This run uses the IHP SG13G2 PDK with a modified .lib file. The gates' delay, capacitance and power values were changed, so the results differ from those of the original IHP SG13G2. The other PDK files (.lef, .gds, wire RC) are unchanged.

$ cat config.mk
export PLATFORM = ihp-sg13g2
export DESIGN_NAME = ram_stream_reader_flat
export DESIGN_NICKNAME = d
export VERILOG_FILES = /design/src/rtl/ram_stream_reader_if.sv /design/src/rtl/ram_stream_reader.sv /design/src/flat_wrapper.sv
export SDC_FILE = /design/constraint.sdc
export NUM_CORES = 1
export LEC_CHECK = 0
export ABC_AREA = 0
export BUFFER_PORTS_ARGS = -buffer_cell sg13g2_buf_4
export CAP_MARGIN = 20
export CORE_ASPECT_RATIO = 1.1
export CORE_MARGIN = 24
export CORE_UTILIZATION = 56
export DETAILED_ROUTE_END_ITERATION = 10
export LIB_FILES = /design/modified/sg13g2_stdcell_typ_1p20V_25C.lib
export PLACE_DENSITY = 0.9
export RECOVER_POWER = 50
export SYNTH_ARGS = -nofsm -noshare
export SYNTH_HDL_FRONTEND = slang
export SYNTH_SLANG_ARGS = --single-unit
$ cat constraint.sdc
create_clock -name clk -period 2.1 [get_ports clk]
set_input_delay 0.105 -clock clk [delete_from_list [all_inputs] [get_ports clk]]
set_output_delay 0.105 -clock clk [all_outputs]
set_load 0.01 [all_outputs]
$ cat src/rtl/ram_stream_reader_if.sv
// Valid/ready stream carrying RAM words from ram_stream_reader to its consumer.
interface ram_stream_reader_if #(
  parameter int DATA_WIDTH = 8
);
  logic [DATA_WIDTH-1:0] m_data;
  logic                  m_valid;
  logic                  m_last;
  logic                  m_ready;

  modport master (
    output m_data,
    output m_valid,
    output m_last,
    input  m_ready
  );

  modport slave (
    input  m_data,
    input  m_valid,
    input  m_last,
    output m_ready
  );
endinterface

$ cat src/rtl/ram_stream_reader.sv
// Walks a contiguous RAM address range and presents the words as a
// valid/ready stream. A 2-entry buffer absorbs the one-cycle RAM read
// latency and downstream backpressure; reads are only issued when the
// buffer is guaranteed to have room for the returning word.
module ram_stream_reader #(
  parameter int ADDR_WIDTH = 8,
  parameter int DATA_WIDTH = 8
) (
  input  logic                  clk,
  input  logic                  rst,
  input  logic                  start,
  input  logic [ADDR_WIDTH-1:0] base_addr,
  input  logic [ADDR_WIDTH:0]   len,
  output logic                  busy,
  output logic                  done,
  output logic [ADDR_WIDTH-1:0] raddr,
  input  logic [DATA_WIDTH-1:0] rdata,
  ram_stream_reader_if.master   strm
);

  typedef enum logic [1:0] {IDLE, RUN, DRAIN} state_t;

  localparam logic [ADDR_WIDTH:0]   LEN_ZERO = '0;
  localparam logic [ADDR_WIDTH:0]   LEN_ONE  = {{ADDR_WIDTH{1'b0}}, 1'b1};
  localparam logic [ADDR_WIDTH-1:0] ADDR_ONE = {{(ADDR_WIDTH-1){1'b0}}, 1'b1};

  state_t                state;
  state_t                state_nxt;
  logic [ADDR_WIDTH:0]   remaining;

  // Read issued at the previous edge; its word is on rdata this cycle.
  logic                  rd_vld_p1;
  logic                  rd_last_p1;

  // Two-entry buffer, entry 0 is the head presented on the stream.
  logic [1:0]            count;
  logic [DATA_WIDTH-1:0] buf0_data;
  logic [DATA_WIDTH-1:0] buf1_data;
  logic                  buf0_last;
  logic                  buf1_last;

  logic                  cmd_accept;
  logic                  cmd_empty;
  logic                  issue;
  logic                  push;
  logic                  pop;
  logic                  done_nxt;

  assign strm.m_valid = (count != 2'd0);
  assign strm.m_data  = buf0_data;
  assign strm.m_last  = buf0_last;
  assign pop          = strm.m_valid & strm.m_ready;
  assign push         = rd_vld_p1;
  assign busy         = (state != IDLE);

  // State register.
  always_ff @(posedge clk) begin
    if (rst) state <= IDLE;
    else     state <= state_nxt;
  end

  // Next-state: leave RUN once the final read issues, leave DRAIN on the final beat.
  always_comb begin
    state_nxt = state;
    case (state)
      IDLE:    if (cmd_accept) state_nxt = RUN;
      RUN:     if (issue && (remaining == LEN_ONE)) state_nxt = DRAIN;
      DRAIN:   if (done_nxt) state_nxt = IDLE;
      default: state_nxt = IDLE;
    endcase
  end

  // Control decode: reads issue only if occupancy after this edge stays below 2.
  always_comb begin
    cmd_accept = 1'b0;
    cmd_empty  = 1'b0;
    issue      = 1'b0;
    done_nxt   = 1'b0;
    case (state)
      IDLE: begin
        cmd_accept = start && (len != LEN_ZERO);
        cmd_empty  = start && (len == LEN_ZERO);
        done_nxt   = cmd_empty;
      end
      RUN: begin
        issue = (remaining != LEN_ZERO) &&
                (({1'b0, count} + {2'b00, rd_vld_p1}) < (3'd2 + {2'b00, pop}));
      end
      DRAIN: begin
        done_nxt = pop && buf0_last;
      end
      default: ;
    endcase
  end

  // Address walk, word countdown, in-flight read tracking and done pulse.
  always_ff @(posedge clk) begin
    if (rst) begin
      raddr      <= '0;
      remaining  <= '0;
      rd_vld_p1  <= 1'b0;
      rd_last_p1 <= 1'b0;
      done       <= 1'b0;
    end else begin
      done       <= done_nxt;
      rd_vld_p1  <= issue;
      rd_last_p1 <= issue && (remaining == LEN_ONE);
      if (cmd_accept) begin
        raddr     <= base_addr;
        remaining <= len;
      end else if (issue) begin
        raddr     <= raddr + ADDR_ONE;
        remaining <= remaining - LEN_ONE;
      end
    end
  end

  // Buffer: capture returning words, shift the head out on each handshake.
  always_ff @(posedge clk) begin
    if (rst) begin
      count     <= 2'd0;
      buf0_data <= '0;
      buf1_data <= '0;
      buf0_last <= 1'b0;
      buf1_last <= 1'b0;
    end else begin
      assert (!(push && !pop && (count == 2'd2)))
        else $error("ram_stream_reader buffer overflow");
      case ({push, pop})
        2'b10: begin
          if (count == 2'd0) begin
            buf0_data <= rdata;
            buf0_last <= rd_last_p1;
          end else begin
            buf1_data <= rdata;
            buf1_last <= rd_last_p1;
          end
          count <= count + 2'd1;
        end
        2'b01: begin
          buf0_data <= buf1_data;
          buf0_last <= buf1_last;
          count     <= count - 2'd1;
        end
        2'b11: begin
          if (count == 2'd1) begin
            buf0_data <= rdata;
            buf0_last <= rd_last_p1;
          end else begin
            buf0_data <= buf1_data;
            buf0_last <= buf1_last;
            buf1_data <= rdata;
            buf1_last <= rd_last_p1;
          end
        end
        default: ;
      endcase
    end
  end

endmodule

$ cat src/flat_wrapper.sv
// flat-port wrapper written by rule: the top's interface ports become plain ports
module ram_stream_reader_flat 
#(
  parameter int ADDR_WIDTH = 8,
  parameter int DATA_WIDTH = 8
)
  (clk, rst, start, base_addr, len, busy, done, raddr, rdata, strm_m_data, strm_m_valid, strm_m_last, strm_m_ready);
  ram_stream_reader_if #(.DATA_WIDTH(DATA_WIDTH)) strm_i ();
  input  logic clk;
  input  logic rst;
  input  logic start;
  input  logic [ADDR_WIDTH-1:0] base_addr;
  input  logic [ADDR_WIDTH:0] len;
  output logic busy;
  output logic done;
  output logic [ADDR_WIDTH-1:0] raddr;
  input  logic [DATA_WIDTH-1:0] rdata;
  output wire logic [$bits(strm_i.m_data)-1:0] strm_m_data;
  output wire logic [$bits(strm_i.m_valid)-1:0] strm_m_valid;
  output wire logic [$bits(strm_i.m_last)-1:0] strm_m_last;
  input wire logic [$bits(strm_i.m_ready)-1:0] strm_m_ready;
  assign strm_m_data = strm_i.m_data;
  assign strm_m_valid = strm_i.m_valid;
  assign strm_m_last = strm_i.m_last;
  assign strm_i.m_ready = strm_m_ready;
  ram_stream_reader #(.ADDR_WIDTH(ADDR_WIDTH), .DATA_WIDTH(DATA_WIDTH)) u_core (.clk(clk), .rst(rst), .start(start), .base_addr(base_addr), .len(len), .busy(busy), .done(done), .raddr(raddr), .rdata(rdata), .strm(strm_i));
endmodule
$ cat ihp-sg13g2_excerpts/config.mk
# Excerpt of ihp-sg13g2/config.mk
# A value set with ?= is a default, which the design's own settings replace.
export DONT_USE_CELLS += \
sg13g2_lgcp_1 \
sg13g2_sighold \
sg13g2_slgcp_1 \
sg13g2_dfrbp_2
export IO_PLACER_V ?= Metal2
export IO_PLACER_H ?= Metal3
export CORE_MARGIN ?= 17.5
export PLACE_DENSITY ?= 0.65
export MIN_ROUTING_LAYER    ?= Metal2
export MAX_ROUTING_LAYER    ?= Metal5
$ cat ihp-sg13g2_excerpts/tech.lef
# Excerpt of ihp-sg13g2/lef/sg13g2_tech.lef
LAYER Metal1
  TYPE ROUTING ;
  DIRECTION HORIZONTAL ;
  PITCH 0.42 ;
  WIDTH 0.16 ;
END Metal1
LAYER Metal2
  TYPE ROUTING ;
  DIRECTION VERTICAL ;
  PITCH 0.48 ;
  WIDTH 0.20 ;
END Metal2
LAYER Metal3
  TYPE ROUTING ;
  DIRECTION HORIZONTAL ;
  PITCH 0.42 ;
  WIDTH 0.20 ;
END Metal3
LAYER Metal4
  TYPE ROUTING ;
  DIRECTION VERTICAL ;
  PITCH 0.48 ;
  WIDTH 0.20 ;
END Metal4
LAYER Metal5
  TYPE ROUTING ;
  DIRECTION HORIZONTAL ;
  PITCH 0.42 ;
  WIDTH 0.20 ;
END Metal5
# Excerpt of ihp-sg13g2/lef/sg13g2_stdcell.lef
SITE CoreSite
  CLASS CORE ;
  SIZE 0.48 BY 3.78 ;
END CoreSite
$ cat ihp-sg13g2_excerpts/setRC.tcl
# Excerpt of ihp-sg13g2/setRC.tcl
# Resistance in kohm and capacitance in pF, per um of wire. Final timing uses extracted values instead.
set_layer_rc -layer Metal2 -resistance 2.53519E-03 -capacitance 1.69121E-04
set_layer_rc -layer Metal3 -resistance 1.54329E-03 -capacitance 1.82832E-04
set_layer_rc -layer Metal4 -resistance 6.31424E-04 -capacitance 1.66454E-04
set_layer_rc -layer Metal5 -resistance 6.84051E-04 -capacitance 8.57431E-05
set_wire_rc -signal -resistance 2.07259E-03 -capacitance 1.73072E-04
set_wire_rc -clock -resistance 2.48603E-03 -capacitance 1.44812E-04
$ cat ihp-sg13g2_excerpts/modified/cells.lib
/* modified .lib (not the original values) */
/* Excerpt of the modified library that the flow read. Cells: for some kinds of gate, the type with
   the most total area after synthesis (run 1). Some cells of the worst setup path after synthesis
   (run 1) are included. Delay tables are given for some arcs of that path, cut to the rows and
   columns near its slews and loads. Of an arc's conditions, only those that set its delay on the
   path are kept. The other tables are samples, cut to their first index points. Everything else is
   left out. */
/* /design/modified/sg13g2_stdcell_typ_1p20V_25C.lib (modified) */
library (sg13g2_stdcell_typ_1p20V_25C) {
  delay_model : table_lookup;
  capacitive_load_unit (1,pf);
  leakage_power_unit : "1pW";
  time_unit : "1ns";
  voltage_unit : "1V";
  input_threshold_pct_fall : 50;
  input_threshold_pct_rise : 50;
  nom_voltage : 1.2;
  output_threshold_pct_fall : 50;
  output_threshold_pct_rise : 50;
  slew_lower_threshold_pct_fall : 20;
  slew_lower_threshold_pct_rise : 20;
  slew_upper_threshold_pct_fall : 80;
  slew_upper_threshold_pct_rise : 80;
  power_lut_template (POWER_7x7ds1) {
    variable_1 : input_transition_time;
    variable_2 : total_output_net_capacitance;
  }
  lu_table_template (TIMING_DELAY_7x7ds1) {
    variable_1 : input_net_transition;
    variable_2 : total_output_net_capacitance;
  }
  power_lut_template (passive_POWER_7x1ds1) {
    variable_1 : input_transition_time;
  }
  cell (sg13g2_a21oi_1) {
    area : 9.072;
    cell_leakage_power : 115.622;
    pin (Y) {
      direction : "output";
      function : "!((A1*A2)+B1)";
      internal_power () {
        related_pin : "B1";
        rise_power (POWER_7x7ds1) {
          index_1 ("0.0186, 0.0966");
          index_2 ("0.001, 0.0234");
          values ( \
            "0.00187406, 0.00224798", \
            "0.00182439, 0.00204001" \
          );
        }
      }
    }
    pin (A1) {
      direction : "input";
      capacitance : 0.00325503;
      rise_capacitance : 0.00322479;
      fall_capacitance : 0.00328527;
    }
    pin (A2) {
      direction : "input";
      capacitance : 0.00329345;
      rise_capacitance : 0.00334349;
      fall_capacitance : 0.00324341;
    }
    pin (B1) {
      direction : "input";
      capacitance : 0.00310855;
      rise_capacitance : 0.0031847;
      fall_capacitance : 0.00303241;
    }
  }
  cell (sg13g2_a221oi_1) {
    area : 14.5152;
    pin (Y) {
      direction : "output";
      function : "!((A1*A2)+(B1*B2)+C1)";
      timing () {
        related_pin : "B1";
        timing_sense : negative_unate;
        timing_type : combinational;
        when : "(A1 * !A2 * B2 * !C1)";
        cell_rise (TIMING_DELAY_7x7ds1) {
          index_1 ("0.0186, 0.0966, 0.174");
          index_2 ("0.001, 0.0234");
          values ( \
            "0.128838, 0.399913", \
            "0.164842, 0.440033", \
            "0.191141, 0.475088" \
          );
        }
      }
    }
    pin (A1) {
      direction : "input";
      capacitance : 0.00320387;
      rise_capacitance : 0.00317655;
      fall_capacitance : 0.0032312;
    }
    pin (A2) {
      direction : "input";
      capacitance : 0.00324267;
      rise_capacitance : 0.00329482;
      fall_capacitance : 0.00319053;
    }
    pin (B1) {
      direction : "input";
      capacitance : 0.00315849;
      rise_capacitance : 0.00314951;
      fall_capacitance : 0.00316748;
    }
    pin (B2) {
      direction : "input";
      capacitance : 0.00326224;
      rise_capacitance : 0.00333207;
      fall_capacitance : 0.00319242;
    }
    pin (C1) {
      direction : "input";
      capacitance : 0.00308437;
      rise_capacitance : 0.00316804;
      fall_capacitance : 0.0030007;
    }
  }
  cell (sg13g2_and2_1) {
    area : 9.072;
    cell_leakage_power : 209.167;
    pin (X) {
      direction : "output";
      function : "(A*B)";
      timing () {
        related_pin : "A";
        timing_sense : positive_unate;
        timing_type : combinational;
        cell_rise (TIMING_DELAY_7x7ds1) {
          index_1 ("0.0186, 0.0966");
          index_2 ("0.001, 0.0234");
          values ( \
            "0.112043, 0.228289", \
            "0.166443, 0.284334" \
          );
        }
      }
    }
    pin (A) {
      direction : "input";
      capacitance : 0.00200862;
      rise_capacitance : 0.00201005;
      fall_capacitance : 0.00200718;
    }
    pin (B) {
      direction : "input";
      capacitance : 0.00200353;
      rise_capacitance : 0.00204571;
      fall_capacitance : 0.00196136;
    }
  }
  cell (sg13g2_buf_1) {
    area : 7.2576;
    cell_leakage_power : 159.96;
    pin (X) {
      direction : "output";
      function : "A";
      timing () {
        related_pin : "A";
        timing_sense : positive_unate;
        timing_type : combinational;
        cell_rise (TIMING_DELAY_7x7ds1) {
          index_1 ("0.0186, 0.0966");
          index_2 ("0.001, 0.0234, 0.039");
          values ( \
            "0.0820065, 0.19027, 0.26217", \
            "0.136908, 0.246226, 0.318244" \
          );
        }
      }
    }
    pin (A) {
      direction : "input";
      capacitance : 0.00185598;
      rise_capacitance : 0.00188004;
      fall_capacitance : 0.00183192;
    }
  }
  cell (sg13g2_dfrbpq_1) {
    area : 48.9888;
    cell_leakage_power : 633.04;
    pin (Q) {
      direction : "output";
      function : "IQ";
      timing () {
        related_pin : "CLK";
        timing_sense : non_unate;
        timing_type : rising_edge;
        cell_fall (TIMING_DELAY_7x7ds1) {
          index_1 ("0.0186, 0.0966, 0.174");
          index_2 ("0.001, 0.0234");
          values ( \
            "0.175885, 0.238395", \
            "0.218759, 0.281412", \
            "0.247582, 0.310202" \
          );
        }
      }
    }
    pin (CLK) {
      direction : "input";
      capacitance : 0.00301895;
      rise_capacitance : 0.00323659;
      fall_capacitance : 0.00276504;
      internal_power () {
        rise_power (passive_POWER_7x1ds1) {
          index_1 ("0.0186, 0.0966");
          values ( \
            "0.00651761, 0.00628969" \
          );
        }
      }
    }
    pin (D) {
      direction : "input";
      capacitance : 0.00154739;
      rise_capacitance : 0.00153639;
      fall_capacitance : 0.00155839;
    }
    pin (RESET_B) {
      direction : "input";
      capacitance : 0.00554446;
      rise_capacitance : 0.00555528;
      fall_capacitance : 0.00553543;
    }
    ff (IQ,IQN) {
      clear : "RESET_B'";
      clocked_on : "CLK";
      next_state : "D";
    }
  }
  cell (sg13g2_inv_1) {
    area : 5.4432;
    cell_leakage_power : 117.186;
    pin (Y) {
      direction : "output";
      function : "!(A)";
      timing () {
        related_pin : "A";
        timing_sense : negative_unate;
        timing_type : combinational;
        cell_rise (TIMING_DELAY_7x7ds1) {
          index_1 ("0.0186, 0.0966");
          index_2 ("0.001, 0.0234, 0.039");
          values ( \
            "0.0287906, 0.118856, 0.179392", \
            "0.0557668, 0.178331, 0.241279" \
          );
        }
      }
    }
    pin (A) {
      direction : "input";
      capacitance : 0.00223661;
      rise_capacitance : 0.00227698;
      fall_capacitance : 0.00219625;
    }
  }
  cell (sg13g2_mux2_1) {
    area : 18.144;
    cell_leakage_power : 226.632;
    pin (X) {
      direction : "output";
      function : "(!S*A0)+(S*A1)";
      timing () {
        related_pin : "A0";
        timing_sense : positive_unate;
        timing_type : combinational;
        cell_rise (TIMING_DELAY_7x7ds1) {
          index_1 ("0.0186, 0.0966");
          index_2 ("0.001, 0.0234");
          values ( \
            "0.102647, 0.1944", \
            "0.148788, 0.240974" \
          );
        }
      }
    }
    pin (A0) {
      direction : "input";
      capacitance : 0.00258591;
      rise_capacitance : 0.0026254;
      fall_capacitance : 0.00254641;
    }
    pin (A1) {
      direction : "input";
      capacitance : 0.00268269;
      rise_capacitance : 0.00272202;
      fall_capacitance : 0.00264336;
    }
    pin (S) {
      direction : "input";
      capacitance : 0.00469679;
      rise_capacitance : 0.00473983;
      fall_capacitance : 0.00465375;
    }
  }
  cell (sg13g2_nand2_1) {
    area : 7.2576;
    cell_leakage_power : 75.5584;
    pin (Y) {
      direction : "output";
      function : "!(A*B)";
      timing () {
        related_pin : "A";
        timing_sense : negative_unate;
        timing_type : combinational;
        cell_rise (TIMING_DELAY_7x7ds1) {
          index_1 ("0.0186, 0.0966, 0.174");
          index_2 ("0.001, 0.0234");
          values ( \
            "0.0233995, 0.0894661", \
            "0.0450168, 0.133398", \
            "0.0558047, 0.168207" \
          );
        }
      }
    }
    pin (A) {
      direction : "input";
      capacitance : 0.00265506;
      rise_capacitance : 0.00269343;
      fall_capacitance : 0.00261668;
    }
    pin (B) {
      direction : "input";
      capacitance : 0.00273987;
      rise_capacitance : 0.00284835;
      fall_capacitance : 0.00263138;
    }
  }
  cell (sg13g2_nor2_1) {
    area : 7.2576;
    cell_leakage_power : 158.384;
    pin (Y) {
      direction : "output";
      function : "!(A+B)";
      internal_power () {
        related_pin : "B";
        rise_power (POWER_7x7ds1) {
          index_1 ("0.0186, 0.0966");
          index_2 ("0.001, 0.0234");
          values ( \
            "0.00154586, 0.001835", \
            "0.00148813, 0.00165971" \
          );
        }
      }
    }
    pin (A) {
      direction : "input";
      capacitance : 0.00291905;
      rise_capacitance : 0.00289169;
      fall_capacitance : 0.00294641;
    }
    pin (B) {
      direction : "input";
      capacitance : 0.0028023;
      rise_capacitance : 0.00287306;
      fall_capacitance : 0.00273153;
    }
  }
  cell (sg13g2_nor3_1) {
    area : 9.072;
    pin (Y) {
      direction : "output";
      function : "!(A+B+C)";
      timing () {
        related_pin : "C";
        timing_sense : negative_unate;
        timing_type : combinational;
        cell_fall (TIMING_DELAY_7x7ds1) {
          index_1 ("0.0966, 0.174");
          index_2 ("0.001, 0.0234");
          values ( \
            "0.0739805, 0.186331", \
            "0.0933041, 0.239908" \
          );
        }
      }
    }
    pin (A) {
      direction : "input";
      capacitance : 0.00289054;
      rise_capacitance : 0.00285132;
      fall_capacitance : 0.00292975;
    }
    pin (B) {
      direction : "input";
      capacitance : 0.00290137;
      rise_capacitance : 0.00289214;
      fall_capacitance : 0.0029106;
    }
    pin (C) {
      direction : "input";
      capacitance : 0.00278281;
      rise_capacitance : 0.00285713;
      fall_capacitance : 0.00270849;
    }
  }
  cell (sg13g2_nor4_2) {
    area : 21.7728;
    pin (Y) {
      direction : "output";
      function : "!(A+B+C+D)";
      timing () {
        related_pin : "C";
        timing_sense : negative_unate;
        timing_type : combinational;
        cell_rise (TIMING_DELAY_7x7ds1) {
          index_1 ("0.0966, 0.174");
          index_2 ("0.001, 0.0468");
          values ( \
            "0.179657, 0.612501", \
            "0.204485, 0.650391" \
          );
        }
      }
      timing () {
        related_pin : "D";
        timing_sense : negative_unate;
        timing_type : combinational;
        cell_fall (TIMING_DELAY_7x7ds1) {
          index_1 ("0.3294, 0.6408");
          index_2 ("0.001, 0.0468");
          values ( \
            "0.116096, 0.328436", \
            "0.143376, 0.447826" \
          );
        }
      }
    }
    pin (A) {
      direction : "input";
      capacitance : 0.00552852;
      rise_capacitance : 0.00546466;
      fall_capacitance : 0.00559238;
    }
    pin (B) {
      direction : "input";
      capacitance : 0.00548847;
      rise_capacitance : 0.00547182;
      fall_capacitance : 0.00550512;
    }
    pin (C) {
      direction : "input";
      capacitance : 0.00544518;
      rise_capacitance : 0.00547214;
      fall_capacitance : 0.00541821;
    }
    pin (D) {
      direction : "input";
      capacitance : 0.00531261;
      rise_capacitance : 0.00548993;
      fall_capacitance : 0.00513529;
    }
  }
  cell (sg13g2_o21ai_1) {
    area : 9.072;
    cell_leakage_power : 144.37;
    pin (Y) {
      direction : "output";
      function : "!((A1+A2)*B1)";
      timing () {
        related_pin : "A1";
        timing_sense : negative_unate;
        timing_type : combinational;
        cell_rise (TIMING_DELAY_7x7ds1) {
          index_1 ("0.0186, 0.0966, 0.174");
          index_2 ("0.001, 0.0234, 0.039");
          values ( \
            "0.0929097, 0.310842, 0.460068", \
            "0.132534, 0.355884, 0.505504", \
            "0.158299, 0.394433, 0.544601" \
          );
        }
      }
    }
    pin (A1) {
      direction : "input";
      capacitance : 0.00343898;
      rise_capacitance : 0.00353346;
      fall_capacitance : 0.0033445;
    }
    pin (A2) {
      direction : "input";
      capacitance : 0.00340741;
      rise_capacitance : 0.00359809;
      fall_capacitance : 0.00321673;
    }
    pin (B1) {
      direction : "input";
      capacitance : 0.00327382;
      rise_capacitance : 0.00336561;
      fall_capacitance : 0.00318203;
    }
  }
  cell (sg13g2_or3_1) {
    area : 12.7008;
    cell_leakage_power : 137.773;
    pin (X) {
      direction : "output";
      function : "(A+B+C)";
    }
    pin (A) {
      direction : "input";
      capacitance : 0.00274988;
      rise_capacitance : 0.0027611;
      fall_capacitance : 0.00273868;
    }
    pin (B) {
      direction : "input";
      capacitance : 0.00267929;
      rise_capacitance : 0.00271824;
      fall_capacitance : 0.00264033;
    }
    pin (C) {
      direction : "input";
      capacitance : 0.00254726;
      rise_capacitance : 0.00264935;
      fall_capacitance : 0.00244519;
    }
  }
  cell (sg13g2_or4_1) {
    area : 14.5152;
    pin (X) {
      direction : "output";
      function : "(A+B+C+D)";
      timing () {
        related_pin : "A";
        timing_sense : positive_unate;
        timing_type : combinational;
        cell_fall (TIMING_DELAY_7x7ds1) {
          index_1 ("0.0186, 0.0966");
          index_2 ("0.001, 0.0234");
          values ( \
            "0.277624, 0.407205", \
            "0.31664, 0.446189" \
          );
        }
      }
    }
    pin (A) {
      direction : "input";
      capacitance : 0.00274312;
      rise_capacitance : 0.00275708;
      fall_capacitance : 0.00272916;
    }
    pin (B) {
      direction : "input";
      capacitance : 0.00264698;
      rise_capacitance : 0.00268419;
      fall_capacitance : 0.00260978;
    }
    pin (C) {
      direction : "input";
      capacitance : 0.00261225;
      rise_capacitance : 0.00266629;
      fall_capacitance : 0.00255823;
    }
    pin (D) {
      direction : "input";
      capacitance : 0.00252523;
      rise_capacitance : 0.00263576;
      fall_capacitance : 0.00241469;
    }
  }
  cell (sg13g2_tiehi) {
    area : 7.2576;
    cell_leakage_power : 108.003;
    pin (L_HI) {
      direction : "output";
      function : "1";
    }
  }
  cell (sg13g2_xnor2_1) {
    area : 14.5152;
    cell_leakage_power : 255.145;
    pin (Y) {
      direction : "output";
      function : "!(A^B)";
      timing () {
        related_pin : "A";
        timing_sense : non_unate;
        timing_type : combinational;
        cell_rise (TIMING_DELAY_7x7ds1) {
          index_1 ("0.0186, 0.0966");
          index_2 ("0.001, 0.0234, 0.039");
          values ( \
            "0.0565719, 0.193872, 0.287401", \
            "0.0852153, 0.227326, 0.321234" \
          );
        }
      }
    }
    pin (A) {
      direction : "input";
      capacitance : 0.00567801;
      rise_capacitance : 0.00571153;
      fall_capacitance : 0.00564449;
    }
    pin (B) {
      direction : "input";
      capacitance : 0.00513919;
      rise_capacitance : 0.00516071;
      fall_capacitance : 0.00511768;
    }
  }
}
Results with the modified .lib:
### Use of the excerpt's cells after synthesis (run 1)

Cells by type
* dfrbpq_1: count 42, total area 2057.5 µm²
* a21oi_1: count 31, total area 281.2 µm²
* nor2_1: count 28, total area 203.2 µm²
* mux2_1: count 11, total area 199.6 µm²
* o21ai_1: count 21, total area 190.5 µm²
* nand2_1: count 22, total area 159.7 µm²
* nor3_1: count 16, total area 145.2 µm²
* xnor2_1: count 10, total area 145.2 µm²
* buf_1: count 10, total area 72.6 µm²
* nor4_2: count 3, total area 65.3 µm²
* inv_1: count 11, total area 59.9 µm²
* and2_1: count 5, total area 45.4 µm²
* or3_1: count 2, total area 25.4 µm²
* a221oi_1: count 1, total area 14.5 µm²
* or4_1: count 1, total area 14.5 µm²
* tiehi: count 1, total area 7.3 µm²
* other types (14): count 48, total area 526.1 µm²
* total: count 263, total area 4213.0 µm²

### Slew, load and delay along the worst setup path after synthesis (run 1)

OpenSTA, ideal clock, no wires.

* kind: flip-flop to flip-flop
* clock arrival at the launching flip-flop: 0.0000 ns

Arcs
* dfrbpq_1: pins CLK to Q, transitions rise to fall, input slew 0.0000 ns, load capacitance 0.0193 pF, cell delay 0.2167 ns, arrival at the output 0.2167 ns
* or4_1: pins A to X, transitions fall to fall, input slew 0.0763 ns, load capacitance 0.0108 pF, cell delay 0.3630 ns, arrival at the output 0.5797 ns
* nor4_2: pins C to Y, transitions fall to rise, input slew 0.0997 ns, load capacitance 0.0308 pF, cell delay 0.4621 ns, arrival at the output 1.0418 ns
* nor4_2: pins D to Y, transitions rise to fall, input slew 0.4937 ns, load capacitance 0.0083 pF, cell delay 0.1720 ns, arrival at the output 1.2138 ns
* a221oi_1: pins B1 to Y, transitions fall to rise, input slew 0.1484 ns, load capacitance 0.0029 pF, cell delay 0.2058 ns, arrival at the output 1.4196 ns
* nor3_1: pins C to Y, transitions rise to fall, input slew 0.1464 ns, load capacitance 0.0016 pF, cell delay 0.0898 ns, arrival at the output 1.5093 ns

* arrival: 1.5093 ns
* required time: 1.9381 ns
* slack: 0.4287 ns

Results with the modified .lib:
==> results of run 1 <==
==> area by class of cell <==
type,count,area (sq um)
clock buffers,15,218
multi-input cells,193,1940
flip-flops and latches,42,2060
tie cells,42,305
fillers,288,1440
inverters,11,59.9
repair buffers,92,1160
==> worst reg2reg max path: cells and delay by family (launching register included) <==
family	cells	stage delay [ns]
AO/OA/AOI/OAI	1	0.12
XOR/XNOR	1	0.15
AND/OR/NAND/NOR	3	1.29
flip-flops	1	0.28
==> per-layer routing <==
layer,vias to the layer above,track usage (%)
Metal5,-,0
Metal4,2,0.554
Metal3,108,9.16
Metal2,1000,20.4
Metal1,1165,-
==> cell families (layout without fill, tap and decap cells) <==
| kind of cell | after synthesis | after routing | share of synthesized area (%) |
|---|---|---|---|
| other | 1 | 42 | 0.172 |
| and+or+nand+nor | 112 | 112 | 24.2 |
| DFF | 42 | 42 | 48.8 |
| buffers and inverters | 27 | 118 | 4.95 |
| muxes | 11 | 11 | 4.74 |
| xor gates and xnor gates | 11 | 11 | 3.79 |
| AOI/OAI and AO/OA | 59 | 59 | 13.3 |
==> metrics by stage <==
stage | hold slack (ns) | util [%] | power, mW
floorplan | 0.238 | - | 0.849
global placement | 0.327 | 72.8 | 0.944
detailed placement | 0.331 | 72.8 | 0.954
CTS | 0.00166 | 79.7 | 1.38
global route | 0.00125 | 79.9 | 1.45
finish | 0.0385 | 79.9 | 1.38
==> sequential cells by signal, summed over array words and instances, names as in the netlist, 2 cells and up <==
signal              cells
u_core.buf1_data        8
u_core.count            2
u_core.raddr            8
u_core.remaining        9
u_core.state            2
u_core.strm.m_data      8
==> cells in the mapped netlist (all sizes together) (5+ instances only) <==
master | number | area share [%]
a21oi | 32 | 7.0
and2 | 5 | 1.1
buf | 16 | 3.5
dfrbpq | 42 | 49
inv | 11 | 1.4
mux2 | 11 | 4.7
nand2 | 22 | 3.8
nand2b | 5 | 1.1
nand3 | 7 | 1.5
nor2 | 28 | 4.8
nor2b | 6 | 1.3
nor3 | 17 | 3.8
nor4 | 12 | 3.9
o21ai | 21 | 4.5
xnor2 | 10 | 3.4
==> repair_timing <==
action                                  in CTS  in global routing
hold buffers                                17                  4
endpoints found under the hold margin       16                  4
resized for setup                            0                  1
endpoints found under the setup margin       0                  2
==> final timing paths <==
check	slack, ns	from	end	cells after the start
hold reg to reg	0.37	u_core.buf1_data[7]	u_core.buf1_data[7]	2
setup / recovery	0.11	u_core.remaining[0]	u_core.raddr[5]	5
hold / removal	0.04	len[2]	u_core.remaining[2]	3
setup reg to reg	0.11	u_core.remaining[0]	u_core.raddr[5]	5
==> report_power, final <==
part | switching (mW) | internal, mW
Combinational | 0.138 | 0.116
Sequential | 0.0316 | 0.672
Clock | 0.196 | 0.222
==> out/metrics.yaml, run 1 <==
global_routing:
  grt_max_degree: 9
  grt_pass1_vias: 2199
  grt_use_total_pct: 7.17
  antenna_found_initial: 0
  grt_pass1_wl_um: 14500
  overflow: 0
pwr:
  ir_drop_mv: 2.47
  pwr_density_cell_nw_per_um2: 240
  power_leakage_nw: 202
clocking:
  cts_tree: "built"
  cts-root-buf: "buf_4"
  cts_buffers: 9
  clk_pin_slew_ns: 0.09
  htree_levels: 3
  clock_path_buffers: 2
  postCtsSetupBuffers: 0
  clkSinkCount: 42
  clk_latency_ns: 0.40
cells_and_area:
  syn_to_final_growth_pct: 36.1
  final_layout_size_suffix_gt1_share_pct: 12.7
  nNetsFinal: 420
  layout_commonest_cell: "buf_4"
  final_area_sq_um: 5740
  n_antenna_cell: 0
  final_cell_mix: "44 x buf_4, 42 x dfrbpq_1, 42 x tiehi"
  instances_no_fill: 395
drt:
  wl_metal4_um: 786
  vias: 2275
  ant_nets: 0
  drc_errors: 0
  routed.top_layer: "Metal5"
  drt_iter0_drc: 182
  metal2_length_um: 5130
  wl_um: 9440
  vias_per_cell: 5.76
  dr.pass1.iters: 4
  dr_wl_metal3_um: 3510
  wl_per_cell_um: 23.9
die:
  initial_core_util_pct: 58.7
  ios: 49
  tapCellCount: 0
  row_count: 23
  design.die.area_sq_um: 18200
  core_region_area_sq_um: 7180
  die-width_um: 131
  die_y_um: 139
critical_path:
  worstSetupStartpointType: "register"
  cp_slowest_cell: "nor4_2"
  critPathMaxFanout: 8
  cp-end-kind: "register"
  critPathTopFamily: "simple AND/OR/NAND/NOR gates"
  slowest_delay_ns: 0.59
  crit_chain: "or4_1, nor4_2, nor4_1, xnor2_1, a21oi_1"
  crit_type: "register to register"
  worstPathRequired_ns: 2.35
  cp.arrival_ns: 2.25
  critical_path_buf_inv_count: 0
synth:
  synthesis.instances: 263
  synthFlopType: "dfrbpq_1"
  avgSynthCellArea_sq_um: 16.0
  yosysSeqAreaShare_pct: 48.8
  syn-cell-area_sq_um: 4210
  synth.distinct_cells: 30
  yosysWarnings: 1
  synth-seq-cells: 42
sta:
  slew_headroom_pct: 74.5
  rsz0062_at_grt: "no"
  setup_slack_ns: 0.106
  finalMaxSlewViolations: 0
  min_period_ns: 1.99
  hold_viol: 0
  tightest_slew_ns: 0.640
  fmax_mhz: 501
  finalCritPeriodShare_pct: 95.0
  fin_tns_setup_ns: 0
  drv_fanout: 0
  setup_viol: 0
  skew_ns: 0.0120
outcome:
  status: "finished clean"
placement:
  dpl_worst_slack_ns: 0.185
  routabilityCongestion: 0.509
  dp.cells: 359
  place_hpwl_um: 6820
  io_buffers: 48
  place_area_sq_um: 5230
min_path:
  hp-class: "input pin to register"
run:
  cap_violations: 0
Note: power is estimated with default switching activity, not from simulation.
==> inputs of run 2 (changes only) <==
CELL_PAD_IN_SITES_DETAIL_PLACEMENT = 0   (was default)
CELL_PAD_IN_SITES_GLOBAL_PLACEMENT = 1   (was default)
CORE_UTILIZATION = 44   (was 56)
Results with the modified .lib:
==> out/metrics.yaml, run 2 (synthesis gave the netlist of run 1 again) <==
critical_path:
  worstPathRequired_ns: 2.34
  crit_type: "register to register"
  critPathMaxFanout: 8
  cp.arrival_ns: 2.13
  r2r_setup_slack_ns: 0.21
  worstSetupStartpointType: "register"
  worst_r2r_endpoint: "u_core.raddr[2]"
  r2r_start: "u_core.count[0]"
  cp-end-kind: "register"
  rr_worst_depth: 6
sta:
  hold_viol: 0
  drv_fanout: 0
  skew_ns: 0.00720
  fin_tns_setup_ns: 0
  finalMaxSlewViolations: 0
  slew_headroom_pct: 83.5
  setup_viol: 0
  finalCritPeriodShare_pct: 90.1
  min_period_ns: 1.89
  fin_hold_ws_ns: 0.0259
  tightest_slew_ns: 0.413
  rsz0062_at_grt: "no"
  fmax_mhz: 528
drt:
  drc_errors: 0
  ant_nets: 0
  wl_um: 8670
  wl_per_cell_um: 21.9
  vias: 2139
  drt_iter0_drc: 204
  vias_per_cell: 5.40
  dr.pass1.iters: 4
die:
  initial_core_util_pct: 46.0
  design.die.area_sq_um: 21300
  die_y_um: 151
  ios: 49
  tapCellCount: 0
  die-width_um: 141
  core_region_area_sq_um: 9150
  row_count: 26
pwr:
  totalPowerFinal_mw: 1.37
  ir_drop_mv: 1.98
  power_leakage_nw: 418
  pwr_density_cell_nw_per_um2: 239
clocking:
  cts-root-buf: "buf_4"
  clkSinkCount: 42
  cts_buffers: 9
  cts_tree: "built"
  clock_path_buffers: 2
  htree_levels: 3
  clk_pin_slew_ns: 0.08
  clk_latency_ns: 0.41
placement:
  routabilityCongestion: 0.507
  place_hpwl_um: 6430
  dp.cells: 358
  io_buffers: 48
global_routing:
  grt_use_total_pct: 5.92
  overflow: 0
  grt_max_degree: 9
  antenna_found_initial: 0
  grt_pass1_vias: 2195
  grt_pass1_wl_um: 13800
cells_and_area:
  seq_area_sq_um: 2060
  multiInputGateArea_sq_um: 1940
  final_layout_size_suffix_gt1_share_pct: 12.9
  final_cell_mix: "42 x buf_4, 42 x dfrbpq_1, 42 x tiehi"
  n_antenna_cell: 0
  top_register: "u_core.remaining"
  syn_to_final_growth_pct: 36.3
  largest_reg_flops: 9
  nNetsFinal: 421
  final_util_pct: 62.8
  nFillCells: 479
  instances_no_fill: 396
min_path:
  hp-start: "len[0]"
  whs_path_depth: 3
  hp-class: "input pin to register"
  whs_endpoint: "u_core.remaining[0]"
run:
  cap_violations: 0
outcome:
  status: "finished clean"
==> run 2: cell count changes in the layout (fill, tap and decap cells not counted), sizes merged <==
cell,change
dlygate4sd3,+1
==> run 2: per-stage QoR <==
stage,setup WS (ns),area [sq um]
floorplan,0.429,4510
global placement,0.257,5220
detailed placement,0.202,5220
CTS,0.181,5760
global route,0.0442,5740
finish,0.207,5740
==> run 2: worst max-delay path, cell delays in order (launching register included) <==
cell and delay [ns]:
dfrbpq_1 0.29, o21ai_1 0.22, a21oi_1 0.25, buf_2 0.30, nor4_2 0.32, a221oi_1 0.18, nor3_1 0.17
==> run 2: timing repair <==
action                                  4_1_cts  5_1_grt
setup buffers                                 0        1
endpoints found under the hold margin        22        2
resized for setup                             0        3
endpoints found under the setup margin        0        3
hold buffers                                 20        2
==> run 2: final cells by class <==
class | count | share of cell area [%]
Clock buffer | 15 | 3.79
Inverter | 11 | 1.04
Multi-Input combinational cell | 193 | 33.8
Sequential cell | 42 | 35.8
Tie cell | 42 | 5.31
Timing Repair Buffer | 93 | 20.3
==> run 2: report_power, final <==
part / switching [mW] / internal [mW]
logic: 0.133 / 0.118
clock network: 0.194 / 0.222
registers: 0.0306 / 0.672
total: 0.358 / 1.01
==> run 2: worst max path at each step <==
stage,from,to
after floorplan,u_core.remaining[0],u_core.raddr[2]
after global placement,u_core.remaining[0],u_core.raddr[7]
after detailed placement,u_core.remaining[0],u_core.raddr[2]
after CTS,u_core.remaining[0],u_core.raddr[2]
after global routing,u_core.count[1],u_core.strm.m_data[7]
final,u_core.count[0],u_core.raddr[2]
==> run 2: routing by layer <==
metal   track usage (%)  wire length, um  vias up
Metal1                -                -     1172
Metal2             16.4             5010      930
Metal3             8.34             3470       37
Metal4                0              194        0
Metal5                0                0        -
==> inputs of run 3 (changes only) <==
ABC_AREA = 1   (was 0)
CORE_UTILIZATION = 43   (was 44)
Results with the modified .lib:
==> out/metrics.yaml, run 3 <==
sta:
  rsz0062_at_grt: "no"
  finalCritPeriodShare_pct: 84.6
  min_period_ns: 1.78
  skew_ns: 0.00830
  drv_fanout: 0
  fmax_mhz: 563
  tightest_slew_ns: 0.408
  hold_viol: 0
  setup_viol: 0
  slew_headroom_pct: 83.7
  fin_tns_setup_ns: 0
  setup_slack_ns: 0.323
  finalMaxSlewViolations: 0
critical_path:
  r2r_start: "u_core.push"
  cp_slowest_cell: "dlygate4sd3_1"
  cp-endpoint: "u_core.raddr[7]"
  cp.arrival_ns: 2.06
  cp-end-kind: "register"
  r2r_setup_slack_ns: 0.44
  cp-startpoint: "len[0]"
  slowest_delay_ns: 0.59
  critPathMaxFanout: 8
  crit_type: "input pin to register"
  worst_r2r_endpoint: "u_core.buf1_data[2]"
  worstSetupStartpointType: "input pin"
  worstPathRequired_ns: 2.38
  rr_worst_depth: 6
  crit_chain: "dlygate4sd3_1, buf_4, nand2b_1, nor2_1, nand3_1, nand2_2, nand2_2, buf_1, nand2_1, inv_1, nand2_1, nand3_1, inv_1"
global_routing:
  antenna_found_initial: 0
  grt_pass1_wl_um: 14700
  overflow: 0
  grt_pass1_vias: 2503
  grt_use_total_pct: 5.61
  grt_max_degree: 9
clocking:
  clk_latency_ns: 0.40
  clkSinkCount: 42
  clk_pin_slew_ns: 0.08
  htree_levels: 3
  postCtsSetupBuffers: 0
  clock_path_buffers: 2
  cts-root-buf: "buf_4"
  cts_buffers: 9
  cts_tree: "built"
synth:
  synthesis.instances: 366
  synth_top_area_share_pct: 44.0
  synth_top_cell_by_area: "dfrbpq_1"
  yosysSeqAreaShare_pct: 44.0
  synth_comb_area_leader: "simple AND/OR/NAND/NOR gates"
  yosysWarnings: 1
  synth.area.mux_share_pct: 0
  avgSynthCellArea_sq_um: 12.8
  syn-cell-area_sq_um: 4670
  synth.distinct_cells: 24
  synthSimpleGateAreaFrac_pct: 29.6
  synthTopCellsByCount: "90 x nand2_1, 76 x inv_1, 47 x nand3_1"
  ys_top_cells_by_area: "dfrbpq_1 44%, nand2_1 14%, nand3_1 9.1%, inv_1 8.9%, o21ai_1 6.8%"
  synth-seq-cells: 42
  synthFlopType: "dfrbpq_1"
  synth_compound_area_share_pct: 11.4
  synth-xor-area-share_pct: 1.24
  synth_most_common_cell: "nand2_1"
outcome:
  status: "finished clean"
cells_and_area:
  seq_area_sq_um: 2060
  final_layout_size_suffix_gt1_share_pct: 11.7
  nNetsFinal: 520
  n_antenna_cell: 0
  layout_commonest_cell: "nand2_1"
  multiInputGateArea_sq_um: 1970
  final_cell_mix: "90 x nand2_1, 77 x inv_1, 47 x nand3_1"
  nFillCells: 620
  largest_reg_flops: 9
  top_register: "u_core.remaining"
  syn_to_final_growth_pct: 30.2
die:
  initial_core_util_pct: 44.4
  die-width_um: 147
  ios: 49
  core_region_area_sq_um: 10500
  design.die.area_sq_um: 23200
  row_count: 28
  die_y_um: 157
  tapCellCount: 0
pwr:
  comb_power_share_pct: 25.3
  seqPwrFrac_pct: 47.2
  power_leakage_nw: 522
  intPower_mw: 1.08
  totalPowerFinal_mw: 1.53
  clkPwrFrac_pct: 27.5
  pwr_density_cell_nw_per_um2: 252
  ir_drop_mv: 6.33
  swShare_pct: 29.7
  p_sw_uw: 456
drt:
  ant_nets: 0
  wl_um: 8930
  wl_per_cell_um: 18.0
  dr.pass1.iters: 4
  vias_per_cell: 4.89
  drc_errors: 0
  drt_iter0_drc: 136
  vias: 2422
placement:
  io_buffers: 48
  dpl_worst_slack_ns: 0.503
  routabilityCongestion: 0.510
  place_hpwl_um: 7020
min_path:
  hp-class: "input pin to register"
  hp-start: "base_addr[3]"
run:
  cap_violations: 0
## run 3: cell types whose count changed after synthesis, moves of 16 or more
cell / change
a21oi_1: -30
inv_1: +65
nand2_1: +68
nand3_1: +40
nor2_1: -19
nor3_1: -16
## run 3: kinds of logic (layout without fill, tap and decap cells)
kind of cell / Yosys count / in the layout
AOI/OAI and AO/OA: 52 / 52
and+or+nand+nor: 170 / 170
xor gates and xnor gates: 4 / 4
other: 1 / 42
DFF: 42 / 42
buffers and inverters: 97 / 185
## run 3: critical path, delay by kind of cell
family        cells  cell delay [ns]
buf+inv           5             1.11
simple gates      8             0.84
## run 3: layout make-up
cell class | count | share of cell area, %
Tie cell | 42 | 5.01
Clock buffer | 15 | 3.58
Sequential cell | 42 | 33.8
Inverter | 85 | 7.97
Multi-Input combinational cell | 226 | 32.4
Timing Repair Buffer | 85 | 17.2
## run 3: stage by stage
stage	std cells	util (%)	hold slack [ns]	area [sq um]
final	495	57.8	0.0169	6080
after global routing	495	57.8	0.0164	6080
after CTS	493	58.3	0.00177	6130
after detailed placement	463	53.9	0.387	5670
after global placement	463	53.9	0.382	5670
after floorplan	407	-	0.242	4970
## run 3: power by group through the flow
stage / clock (mW) / combinational (mW) / sequential (mW)
3_3_place_gp: 0 / 0.382 / 0.740
3_5_place_dp: 0 / 0.385 / 0.743
5_1_grt: 0.476 / 0.444 / 0.731
4_1_cts: 0.440 / 0.403 / 0.727
2_1_floorplan: 0 / 0.242 / 0.743
6_report: 0.422 / 0.388 / 0.725
## run 3: how the worst min path moves through the flow
stage                            endpoint  slack [ns]  cells after the start
after floorplan               u_core.done        0.24                      2
after global placement        u_core.done        0.38                      3
after detailed placement      u_core.done        0.39                      3
after CTS                 u_core.raddr[6]       0.002                      5
after global routing      u_core.raddr[3]        0.02                      5
final                     u_core.raddr[3]        0.02                      5
## run 3: what timing repair did
action | CTS | global route
hold buffers | 15 | 2
hold endpoints to repair | 15 | 2
resized for setup | 0 | 0
## run 3: metal layers
metal   wire length, um  track usage, %  vias up
Metal1                -               -     1371
Metal2             4810            14.5     1022
Metal3             3990            8.67       29
Metal4              131               0        0
Metal5                0               0        -
